**config.mk**
```make
export PLATFORM = asap7
export DESIGN_NAME = uart_receiver
export DESIGN_NICKNAME = d
export VERILOG_FILES = /design/src/rtl/uart_receiver.sv
export SDC_FILE = /design/constraint.sdc
export NUM_CORES = 1
export LEC_CHECK = 0
export ABC_AREA = 1
export ABC_CLOCK_PERIOD_IN_PS = 190
export BUFFER_PORTS_ARGS = -buffer_cell BUFx2_ASAP7_75t_R
export CAP_MARGIN = 20
export CORE_MARGIN = 1
export CORE_UTILIZATION = 45
export CORNER = BC
export CTS_BUF_LIST = BUFx16f_ASAP7_75t_R
export CTS_CLUSTER_DIAMETER = 40
export DETAILED_ROUTE_END_ITERATION = 10
export HOLD_SLACK_MARGIN = 8.0
export PLACE_DENSITY = 0.67
export SLEW_MARGIN = 40
export SYNTH_ARGS = -nofsm -noshare
export SYNTH_HDL_FRONTEND = slang
export SYNTH_SLANG_ARGS = --single-unit
```
**constraint.sdc**
```tcl
# times in ps, capacitances in fF
create_clock -name clk -period 190 [get_ports clk]
set_clock_uncertainty 5 [all_clocks]
set_input_delay 38 -clock clk [delete_from_list [all_inputs] [get_ports clk]]
set_output_delay 38 -clock clk [all_outputs]
set_load 5 [all_outputs]
```
**src/rtl/uart_receiver.sv**
```systemverilog
// 8N1 serial receiver: synchronises the RX pin, samples LSB-first data at bit
// centre, checks the stop bit and hands good bytes to a ready/valid consumer.
module uart_receiver #(
  parameter int CLOCK_FREQ = 50_000_000,
  parameter int BAUD_RATE  = 115_200
) (
  input  logic       clk,
  input  logic       reset,
  input  logic       serial_in,
  output logic [7:0] data_out,
  output logic       data_out_valid,
  input  logic       data_out_ready,
  output logic       rx_busy,
  output logic       framing_error,
  output logic       overrun
);

  localparam int SYMBOL_EDGE_TIME = CLOCK_FREQ / BAUD_RATE;
  localparam int SAMPLE_TIME      = SYMBOL_EDGE_TIME / 2;
  localparam int CNT_W            = $clog2(SYMBOL_EDGE_TIME);

  localparam logic [CNT_W-1:0] SYMBOL_LAST = CNT_W'(SYMBOL_EDGE_TIME - 1);
  localparam logic [CNT_W-1:0] SAMPLE_LAST = CNT_W'(SAMPLE_TIME - 1);
  localparam logic [CNT_W-1:0] CNT_ONE     = CNT_W'(1);

  localparam logic [2:0] IDLE  = 3'd0;
  localparam logic [2:0] START = 3'd1;
  localparam logic [2:0] DATA  = 3'd2;
  localparam logic [2:0] STOP  = 3'd3;
  localparam logic [2:0] BREAK = 3'd4;

  logic [2:0]       state;
  logic [1:0]       sync_q;
  logic             rx_s;
  logic [CNT_W-1:0] clk_cnt;
  logic [2:0]       bit_cnt;
  logic [7:0]       shreg;

  assign rx_s    = sync_q[1];
  assign rx_busy = (state != IDLE);

  // NOTE: every register here is written with <= so all reads in this block
  // see the pre-edge value; blocking assignments would reorder the pipeline.
  always_ff @(posedge clk) begin
    if (reset) begin
      sync_q         <= 2'b11;
      state          <= IDLE;
      clk_cnt        <= '0;
      bit_cnt        <= '0;
      shreg          <= '0;
      data_out       <= '0;
      data_out_valid <= 1'b0;
      framing_error  <= 1'b0;
      overrun        <= 1'b0;
    end else begin
      sync_q <= {sync_q[0], serial_in};

      // Flags are single-cycle pulses; a later assignment below overrides.
      framing_error <= 1'b0;
      overrun       <= 1'b0;
      if (data_out_valid && data_out_ready) begin
        data_out_valid <= 1'b0;
      end

      case (state)
        IDLE: begin
          if (!rx_s) begin
            state   <= START;
            clk_cnt <= '0;
          end
        end

        START: begin
          if (clk_cnt == SAMPLE_LAST) begin
            if (rx_s) begin
              state <= IDLE;
            end else begin
              state   <= DATA;
              clk_cnt <= '0;
              bit_cnt <= '0;
            end
          end else begin
            clk_cnt <= clk_cnt + CNT_ONE;
          end
        end

        DATA: begin
          if (clk_cnt == SYMBOL_LAST) begin
            shreg[bit_cnt] <= rx_s;
            clk_cnt        <= '0;
            if (bit_cnt == 3'd7) begin
              state <= STOP;
            end else begin
              bit_cnt <= bit_cnt + 3'd1;
            end
          end else begin
            clk_cnt <= clk_cnt + CNT_ONE;
          end
        end

        STOP: begin
          // Leaving at mid-stop-bit gives half a bit of slack for the next start.
          if (clk_cnt == SYMBOL_LAST) begin
            clk_cnt <= '0;
            if (!rx_s) begin
              framing_error <= 1'b1;
              state         <= BREAK;
            end else begin
              state <= IDLE;
              if (!data_out_valid || data_out_ready) begin
                data_out       <= shreg;
                data_out_valid <= 1'b1;
              end else begin
                overrun <= 1'b1;
              end
            end
          end else begin
            clk_cnt <= clk_cnt + CNT_ONE;
          end
        end

        BREAK: begin
          if (rx_s) begin
            state <= IDLE;
          end
        end

        default: state <= IDLE;
      endcase
    end
  end

endmodule

```
==> metrics, run 1 <==
WL/cell 1.43 um; Hold Crit Class input port to register; Final Max Tran Viols 0; status completed; num ports 16; max-cap violations 0; slowest stage delay, CP about 45 ps; Seq cells post-synth 36; Nets 332; CTS max path bufs 2; CP startpoint kind register; syn avg cell area 0.121 um2; core area 72.3 um2; M4 WL ~35 um; Internal ~0.00059 W; synth top area cells DFFHQNx1 (31%), AOI21x1 (12%), OAI21x1 (10%), NAND2x1 (6.7%), NAND3x1 (6.6%); global-route usage over all layers under 10%; vias per inst 5.81; total length of routed wires 561 um; Comb pwr share between 15 and 20%; Fmax 5410 MHz; synth-to-layout area growth 21.0%; number of global-route vias before repair 2177; crit path cell chain NAND2x2 -> NOR2x1 -> BUFx3 -> INVx1 -> BUFx2; die width between 10 and 15 um; CP Max Fanout 2; H-tree depth 2; dpl ws 1.06 ps; CTS clock-pin slew for the worst setup and hold paths between 9 and 10 ps; Num CTS Buffers 5; register area share after synthesis 31.0%; gr ovfl total 0; Ant. Diodes 0; slowest cell on the critical path DFFHQNx2; post-synthesis cell type count 27; CTS Sinks 36; drt initial violations 50; hpwl dp 461 um; reg-to-reg slack, setup 7 ps; gpl congestion 0.551; first-pass GRT wire length about 980 um; Syn Nets between 200 and 300; VDD IR-drop max approximately 5700 uV; Synth Cell Area 33.9 um2; Yosys warnings 1; share of layout cells above drive strength 1 29.8%; dpl cells 378; CP arrival 142 ps; Net Sw Power between 0.0002 and 0.00025 W; slew margin rel. 82.1%; total power 0.000802 W; Sequential Power Share 37.6%; Die H 10.7 um; Yosys top cell by area DFFHQNx1; sw frac around 27%; final worst path period need 185 ps; # DRC 0; synthesized instance count about 280; CTS tree built; PwrDens 19600 nW/um2; Non-Filler Instances 391; worst-margin pin slew 57.2 ps; DRT M2 WL 246 um; Initial Util 46.9%; kind of critical path register to output pin; worst path required time 147 ps; port bufs 15; row count 31; top cell type's share of synthesized area a little under a third; DIE AREA about 110 um2; Post-DRT Antenna Nets 0; Hold Vio Cnt, Final 0; largest net degree at the start of global routing 17; Clk pwr share between 40% and 50%; vias ~2300; RSZ-0062 raised after global routing false; worst skew pair latency 32 ps; M3 WL post-DR 271 um; final worst slack ~5 ps; DRT Pass-1 Iters 2; final setup vio count 0; crit end category output pin; P_leak 28.0 nW; Tcrit/Tclk final 97.3%; Root Buffer BUFx16f; TNS Setup 0 ps
-- logic make-up (layout without fill, tap and decap cells) --
group	count (synthesis)	count (layout)	share of synthesized area, %
compound gates	82	82	27.1
xor+xnor	1	1	0.473
buf+inv	63	111	9.68
flops	36	36	31.0
simple gates	99	99	31.8
-- worst max-delay path, delay by kind of cell, from the launching register on --
family	cells	cell delay [ps]
and+or+nand+nor	2	24
DFF	1	45
buffers and inverters	3	40
-- cells in the mapped netlist --
library cell  instances
NAND3x1              14
NOR3x1                5
BUFx3                 1
AND3x1                9
INVx2                 2
OAI21x1              29
BUFx2                 6
DFFHQNx1             36
BUFx4f                2
INVx3                 1
OR2x2                 1
NOR2x2                5
AND4x1                3
NOR2x1               19
OR2x6                 1
AND2x2               10
INVx1                49
NAND2x1              26
AO21x1               11
OA211x2               1
NAND2x2               5
OA21x2                5
AOI21x1              36
OR4x1                 1
XNOR2x2               1
INVx5                 1
INVx4                 1
-- cells in the final DEF, fill, tap and decap left out, types with 6 or more instances in the layout --
cell type,Yosys,routed
NOR2x1,19,19
NAND3x1,14,14
AND2x2,10,10
AOI21x1,36,36
NAND2x1,26,25
AND3x1,9,8
BUFx3,1,33
INVx1,49,50
AO21x1,11,11
DFFHQNx2,0,6
NAND2x2,5,6
BUFx2,6,15
DFFHQNx1,36,30
OAI21x1,29,29
-- worst paths after layout --
check	from	to	cells past startpoint
setup / recovery	state[1]	rx_busy	5
hold / removal	serial_in	sync_q[0]	2
setup reg to reg	clk_cnt[8]	clk_cnt[0]	7
hold reg to reg	sync_q[0]	sync_q[1]	1
-- what timing repair did --
item                       4_1_cts  5_1_grt
setup buffers                    3        2
hold buffers                     0        0
setup endpoints to repair        1       14
pin swaps                        1        0
gates resized for setup          2        5
-- sequential cells by signal, indices dropped and copies added (netlist names) --
signal	flops
state	3
overrun	1
shreg	8
framing_error	1
clk_cnt	9
data_out_valid	1
sync_q	2
data_out	8
bit_cnt	3
-- through the flow --
stage / utilization (%) / hold slack [ps] / cell area (um2)
after floorplan: - / 25.4 / 33.9
after global placement: 53.4 / 25.9 / 38.6
after detailed placement: 53.4 / 25.8 / 38.6
after CTS: 56.3 / 15.8 / 40.7
after global routing: 56.7 / 15.1 / 41.0
final: 56.7 / 15.0 / 41.0
-- power groups by stage --
| stage | registers, W | logic, W | clock network [W] |
|---|---|---|---|
| after detailed placement | 0.000308 | 0.000126 | 0 |
| after CTS | 0.000302 | 0.000127 | 0.000374 |
| after floorplan | 0.000309 | 0.0000964 | 0 |
| after global placement | 0.000308 | 0.000125 | 0 |
| final | 0.000302 | 0.000129 | 0.000371 |
| after global routing | 0.000302 | 0.000135 | 0.000381 |
-- layout make-up --
| type | count | area, um2 |
|---|---|---|
| clock buffer | 5 | 1.60 |
| sequential | 36 | 10.6 |
| fill | 398 | 31.3 |
| tap | 62 | 1.81 |
| timing repair buffer | 49 | 4.13 |
| inverter | 54 | 2.52 |
| clock inverter | 3 | 0.175 |
| multi-input combinational | 182 | 20.2 |
-- metal layers --
| layer | vias up | part of all wire (%) | GRT usage, % |
|---|---|---|---|
| M1 | 992 | - | - |
| M2 | 1211 | 44 | 16.3 |
| M3 | 59 | 48 | 12.9 |
| M4 | 8 | 6.2 | 1.91 |
| M5 | 0 | 1.4 | 1.28 |
| M6 | 0 | 0 | 0 |
| M7 | - | 0 | 0 |
Power figures use the tool's default switching activity.
==> run 2, diff against run 1 <==
--- a/config.mk
+++ b/config.mk
@@ -9,7 +9,6 @@
 export ABC_CLOCK_PERIOD_IN_PS = 190
 export BUFFER_PORTS_ARGS = -buffer_cell BUFx2_ASAP7_75t_R
 export CAP_MARGIN = 20
-export CORE_MARGIN = 1
 export CORE_UTILIZATION = 45
 export CORNER = BC
 export CTS_BUF_LIST = BUFx16f_ASAP7_75t_R
@@ -17,6 +16,7 @@
 export DETAILED_ROUTE_END_ITERATION = 10
 export HOLD_SLACK_MARGIN = 8.0
 export PLACE_DENSITY = 0.67
+export RECOVER_POWER = 100
 export SLEW_MARGIN = 40
 export SYNTH_ARGS = -nofsm -noshare
 export SYNTH_HDL_FRONTEND = slang
==> metrics, run 2 (synthesis gave the netlist of run 1 again) <==
launch point of the worst reg-to-reg path clk_cnt[8]; M3 WL post-DR 271 um; CTS tree built; dpl cells 378; most frequent cells in the layout INVx1 (50), AOI21x1 (36), BUFx3 (31), DFFHQNx1 (30), OAI21x1 (29); slew margin rel. 82.1%; Die H around 11 um; Tcrit/Tclk final 97.3%; Final Max Tran Viols 0; gpl congestion 0.551; cts hold-fix bufs 0; final worst path period need 185 ps; Root Buffer BUFx16f; CTS max path bufs 2; status completed; worst path required time 147 ps; PwrDens 19600 nW/um2; vias 2272; vias per inst 5.81; CTS Sinks 36; final setup vio count 0; total length of routed wires ~560 um; dpl ws 1.06 ps; Fmax 5410 MHz; num ports 16; share of layout cells above drive strength 1 29.8%; cells on worst reg2reg path 7; commonest non-fill, non-tap cell in the layout INVx1; slowest cell on the critical path DFFHQNx2; crit path cell chain NAND2x2 -> NOR2x1 -> BUFx3 -> INVx1 -> BUFx2; sw frac 26.8%; row count 31; Hold Crit Class input port to register; Initial Util 46.9%; Comb pwr share around 16%; max-cap violations 0; # DRC 0; Sequential Power Share a little under two fifths; drt initial violations 50; crit end category output pin; Hold Path Sink sync_q[0]; Hold Vio Cnt, Final 0; Largest regs clk_cnt (9), data_out (8), shreg (8); global-route usage over all layers 6.66%; FF-to-FF End clk_cnt[0]; worst skew pair latency about 32 ps; Worst Hold Launch serial_in; Num CTS Buffers 5; port bufs 15; reg-to-reg slack, setup 7 ps; CP bufs+invs 3; CP delay by family, top flip-flops; Net Sw Power 0.000215 W; synth-to-layout area growth 20.9%; Clk pwr share between 40% and 50%; slowest stage delay, CP 45 ps; CP Max Fanout 2; hpwl dp 461 um; WL/cell roughly 1.4 um; RSZ-0062 raised after global routing false; CP arrival between 100 and 150 ps; gr ovfl total 0; P_leak 27.9 nW; Nets 332; Biggest register clk_cnt; DRT M2 WL between 200 and 250 um; CTS clock-pin slew for the worst setup and hold paths between 9 and 10 ps; number of global-route vias before repair 2177; DIE AREA 114 um2; worst hold path depth 2; VDD IR-drop max 5690 uV; H-tree depth 2; Ant. Diodes 0; M4 WL roughly 35 um; Internal between 0.0005 and 0.0006 W; Top Metal Used M5; kind of critical path register to output pin; die width ~11 um; Non-Filler Instances just under 400; first-pass GRT wire length 977 um; max FFs per register 9; CP startpoint kind register; Post-DRT Antenna Nets 0; DRT Pass-1 Iters 2; largest net degree at the start of global routing 17; final worst slack 5.12 ps; worst-margin pin slew 57.2 ps; core area between 70 and 80 um2
## run 2: changes by cell type in the layout (fill, tap and decap cells not counted)
cell and delta:
BUFx3 -2, BUFx2 +2
## run 2: routing by layer
layer | vias up | GRT usage [%]
M1 | 992 | -
M2 | 1215 | 16.3
M3 | 57 | 12.9
M4 | 8 | 1.91
M5 | 0 | 1.28
M6 | 0 | 0
M7 | - | 0
## run 2: how the worst max path moves through the flow
stage                from           to  cells after the start
2_1_floorplan  clk_cnt[5]  data_out[0]                      8
4_1_cts          state[1]      rx_busy                      5
6_report         state[1]      rx_busy                      5
3_3_place_gp     state[2]   clk_cnt[6]                      7
5_1_grt        clk_cnt[1]  data_out[4]                      8
3_5_place_dp     state[2]   clk_cnt[4]                      7
## run 2: stage by stage
stage	power [W]	area [um2]	TNS [ps]	util, %	hold slack (ps)
5_1_grt	0.000818	41.0	0	56.7	15.1
3_5_place_dp	0.000434	38.6	0	53.4	25.8
2_1_floorplan	0.000405	33.9	-105	-	25.4
6_report	0.000802	41.0	0	56.7	15.0
3_3_place_gp	0.000433	38.6	0	53.4	25.9
4_1_cts	0.000802	40.7	0	56.3	15.8
## run 2: timing repair
item | 4_1_cts | 5_1_grt
endpoints found under the hold margin | 0 | 0
setup buffers | 3 | 2
pin swaps | 1 | 0
setup endpoints to repair | 1 | 14
gates resized for setup | 2 | 5
## run 2: final cells by class
type	instances	area [um2]
Multi-Input combinational cell	182	20.2
Clock buffer	5	1.60
Tap cell	62	1.81
Timing Repair Buffer	49	4.10
Sequential cell	36	10.6
Fill cell	400	31.3
Inverter	54	2.52
Clock inverter	3	0.175
## run 2: power groups by stage
stage	logic (W)	clock network (W)	registers, W
finish	0.000129	0.000371	0.000302
floorplan	0.0000964	0	0.000309
detailed placement	0.000126	0	0.000308
global route	0.000135	0.000381	0.000302
global placement	0.000125	0	0.000308
CTS	0.000127	0.000374	0.000302
==> run 3, diff against run 2 <==
--- a/config.mk
+++ b/config.mk
@@ -9,13 +9,13 @@
 export ABC_CLOCK_PERIOD_IN_PS = 190
 export BUFFER_PORTS_ARGS = -buffer_cell BUFx2_ASAP7_75t_R
 export CAP_MARGIN = 20
-export CORE_UTILIZATION = 45
+export CORE_UTILIZATION = 55
 export CORNER = BC
 export CTS_BUF_LIST = BUFx16f_ASAP7_75t_R
 export CTS_CLUSTER_DIAMETER = 40
 export DETAILED_ROUTE_END_ITERATION = 10
 export HOLD_SLACK_MARGIN = 8.0
-export PLACE_DENSITY = 0.67
+export PLACE_DENSITY = 0.79
 export RECOVER_POWER = 100
 export SLEW_MARGIN = 40
 export SYNTH_ARGS = -nofsm -noshare
==> metrics, run 3 (synthesis gave the netlist of run 1 again) <==
Nets 325; crit end category register; Final Max Tran Viols 0; Largest regs clk_cnt (9), data_out (8), shreg (8); Fmax roughly 5400 MHz; row count 28; first-pass GRT wire length 975 um; Critical Path Source clk_cnt[3]; FF-to-FF End shreg[4]; core area 58.8 um2; worst skew pair latency approximately 32 ps; largest net degree at the start of global routing 18; kind of critical path register to register; # DRC 0; Layout Utilization 69.3%; slew margin rel. between 80% and 90%; CTS Sinks 36; Num CTS Buffers 5; RSZ-0062 raised after global routing false; cells on worst reg2reg path 8; DIE AREA just under 100 um2; dpl cells 368; H-tree depth 2; launch point of the worst reg-to-reg path clk_cnt[3]; P_leak around 28 nW; Ant. Diodes 0; area of the multi-input gates 20.4 um2; Sequential Area 10.6 um2; status completed; port bufs 15; Non-Filler Instances between 300 and 400; drt initial violations 17; gr ovfl total 0; die width 9.85 um; num ports 16; CTS max path bufs 2; TNS Setup 0 ps; vias per inst between 6 and 7; Critical Path Sink shreg[4]; vias 2391; global-route usage over all layers 7.62%; Tcrit/Tclk final about 100%; Root Buffer BUFx16f; Post-DRT Antenna Nets 0; gpl congestion 0.510; PwrDens roughly 21000 nW/um2; number of global-route vias before repair 2275; Biggest register clk_cnt; Initial Util 57.6%; CTS tree built; max FFs per register 9; CP arrival 202 ps; Hold Crit Class input port to register; CP Max Fanout 5; final setup vio count 0; commonest non-fill, non-tap cell in the layout INVx1; CP startpoint kind register; WL/cell 1.52 um; DRT Pass-1 Iters 3; total length of routed wires about 580 um; VDD IR-drop max just under 7000 uV; CTS clock-pin slew for the worst setup and hold paths about 9.1 ps; synth-to-layout area growth 20.3%; max-cap violations 0; worst-margin pin slew around 57 ps; worst path required time 205 ps; Filler Cell Count 297; reg-to-reg slack, setup 4 ps; hpwl dp around 460 um; Die H 9.85 um; Hold Vio Cnt, Final 0; final worst path period need about 190 ps; share of layout cells above drive strength 1 28.9%; most frequent cells in the layout INVx1 (48), AOI21x1 (36), DFFHQNx1 (31), OAI21x1 (29), NAND2x1 (25)
## run 3: changes by cell type in the layout (fill, tap and decap cells not counted), sizes merged
cell  change
BUF       -6
INV       -1
## run 3: worst max-delay path, cell delays in order (launching register included)
cell and delay, ps:
DFFHQNx1 47, NAND2x1 20, INVx1 13, NAND2x2 14, NOR2x2 15, BUFx3 18
NAND3x1 18, OAI21x1 12, AOI21x1 9
## run 3: worst min path at each step
| stage | start | end | slack [ps] | cells after the start |
|---|---|---|---|---|
| 6_report | serial_in | sync_q[0] | 15 | 2 |
| 5_1_grt | serial_in | sync_q[0] | 14 | 2 |
| 4_1_cts | serial_in | sync_q[0] | 16 | 2 |
| 3_5_place_dp | sync_q[0] | sync_q[1] | 26 | 1 |
| 3_3_place_gp | sync_q[0] | sync_q[1] | 26 | 1 |
| 2_1_floorplan | sync_q[0] | sync_q[1] | 25 | 1 |
## run 3: layout make-up
| type | instances | area share [%] |
|---|---|---|
| multi-input combinational | 182 | 49.9 |
| clock buffer | 6 | 4.72 |
| sequential | 36 | 25.9 |
| inverter | 54 | 6.26 |
| timing repair buffer | 42 | 8.83 |
| clock inverter | 2 | 0.322 |
| tap | 56 | 4.01 |
## run 3: per-stage QoR
step                total power [W]  cell area [um2]  setup WS (ps)  hold WS (ps)
floorplan                  0.000405             33.9          -13.2          25.4
finish                     0.000849             40.8           3.62          15.4
CTS                        0.000846             40.4          0.247          15.7
global placement           0.000428             38.1           3.06          25.8
detailed placement         0.000428             38.1         -0.140          26.4
global route               0.000864             40.8          0.335          13.9
## run 3: where the power goes
group          switching, W  total (W)  leakage (nW)  internal (W)
logic             0.0000829   0.000124          19.7     0.0000415
clock network      0.000132   0.000422          2.04      0.000291
registers        0.00000513   0.000302          6.10      0.000297
## run 3: routing by layer
layer / vias to the layer above / wire length [um] / GRT usage, %
M7: - / 0 / 0
M6: 0 / 0 / 0
M5: 0 / 9 / 1.82
M4: 13 / 50 / 2.33
M3: 110 / 295 / 15.9
M2: 1291 / 220 / 16.8
M1: 977 / - / -
## run 3: repair_timing
action                     CTS  global route
hold buffers                 0             0
setup endpoints to repair    3            12
setup buffers                2             1
pin swaps                    1             1
resized for setup            4             7
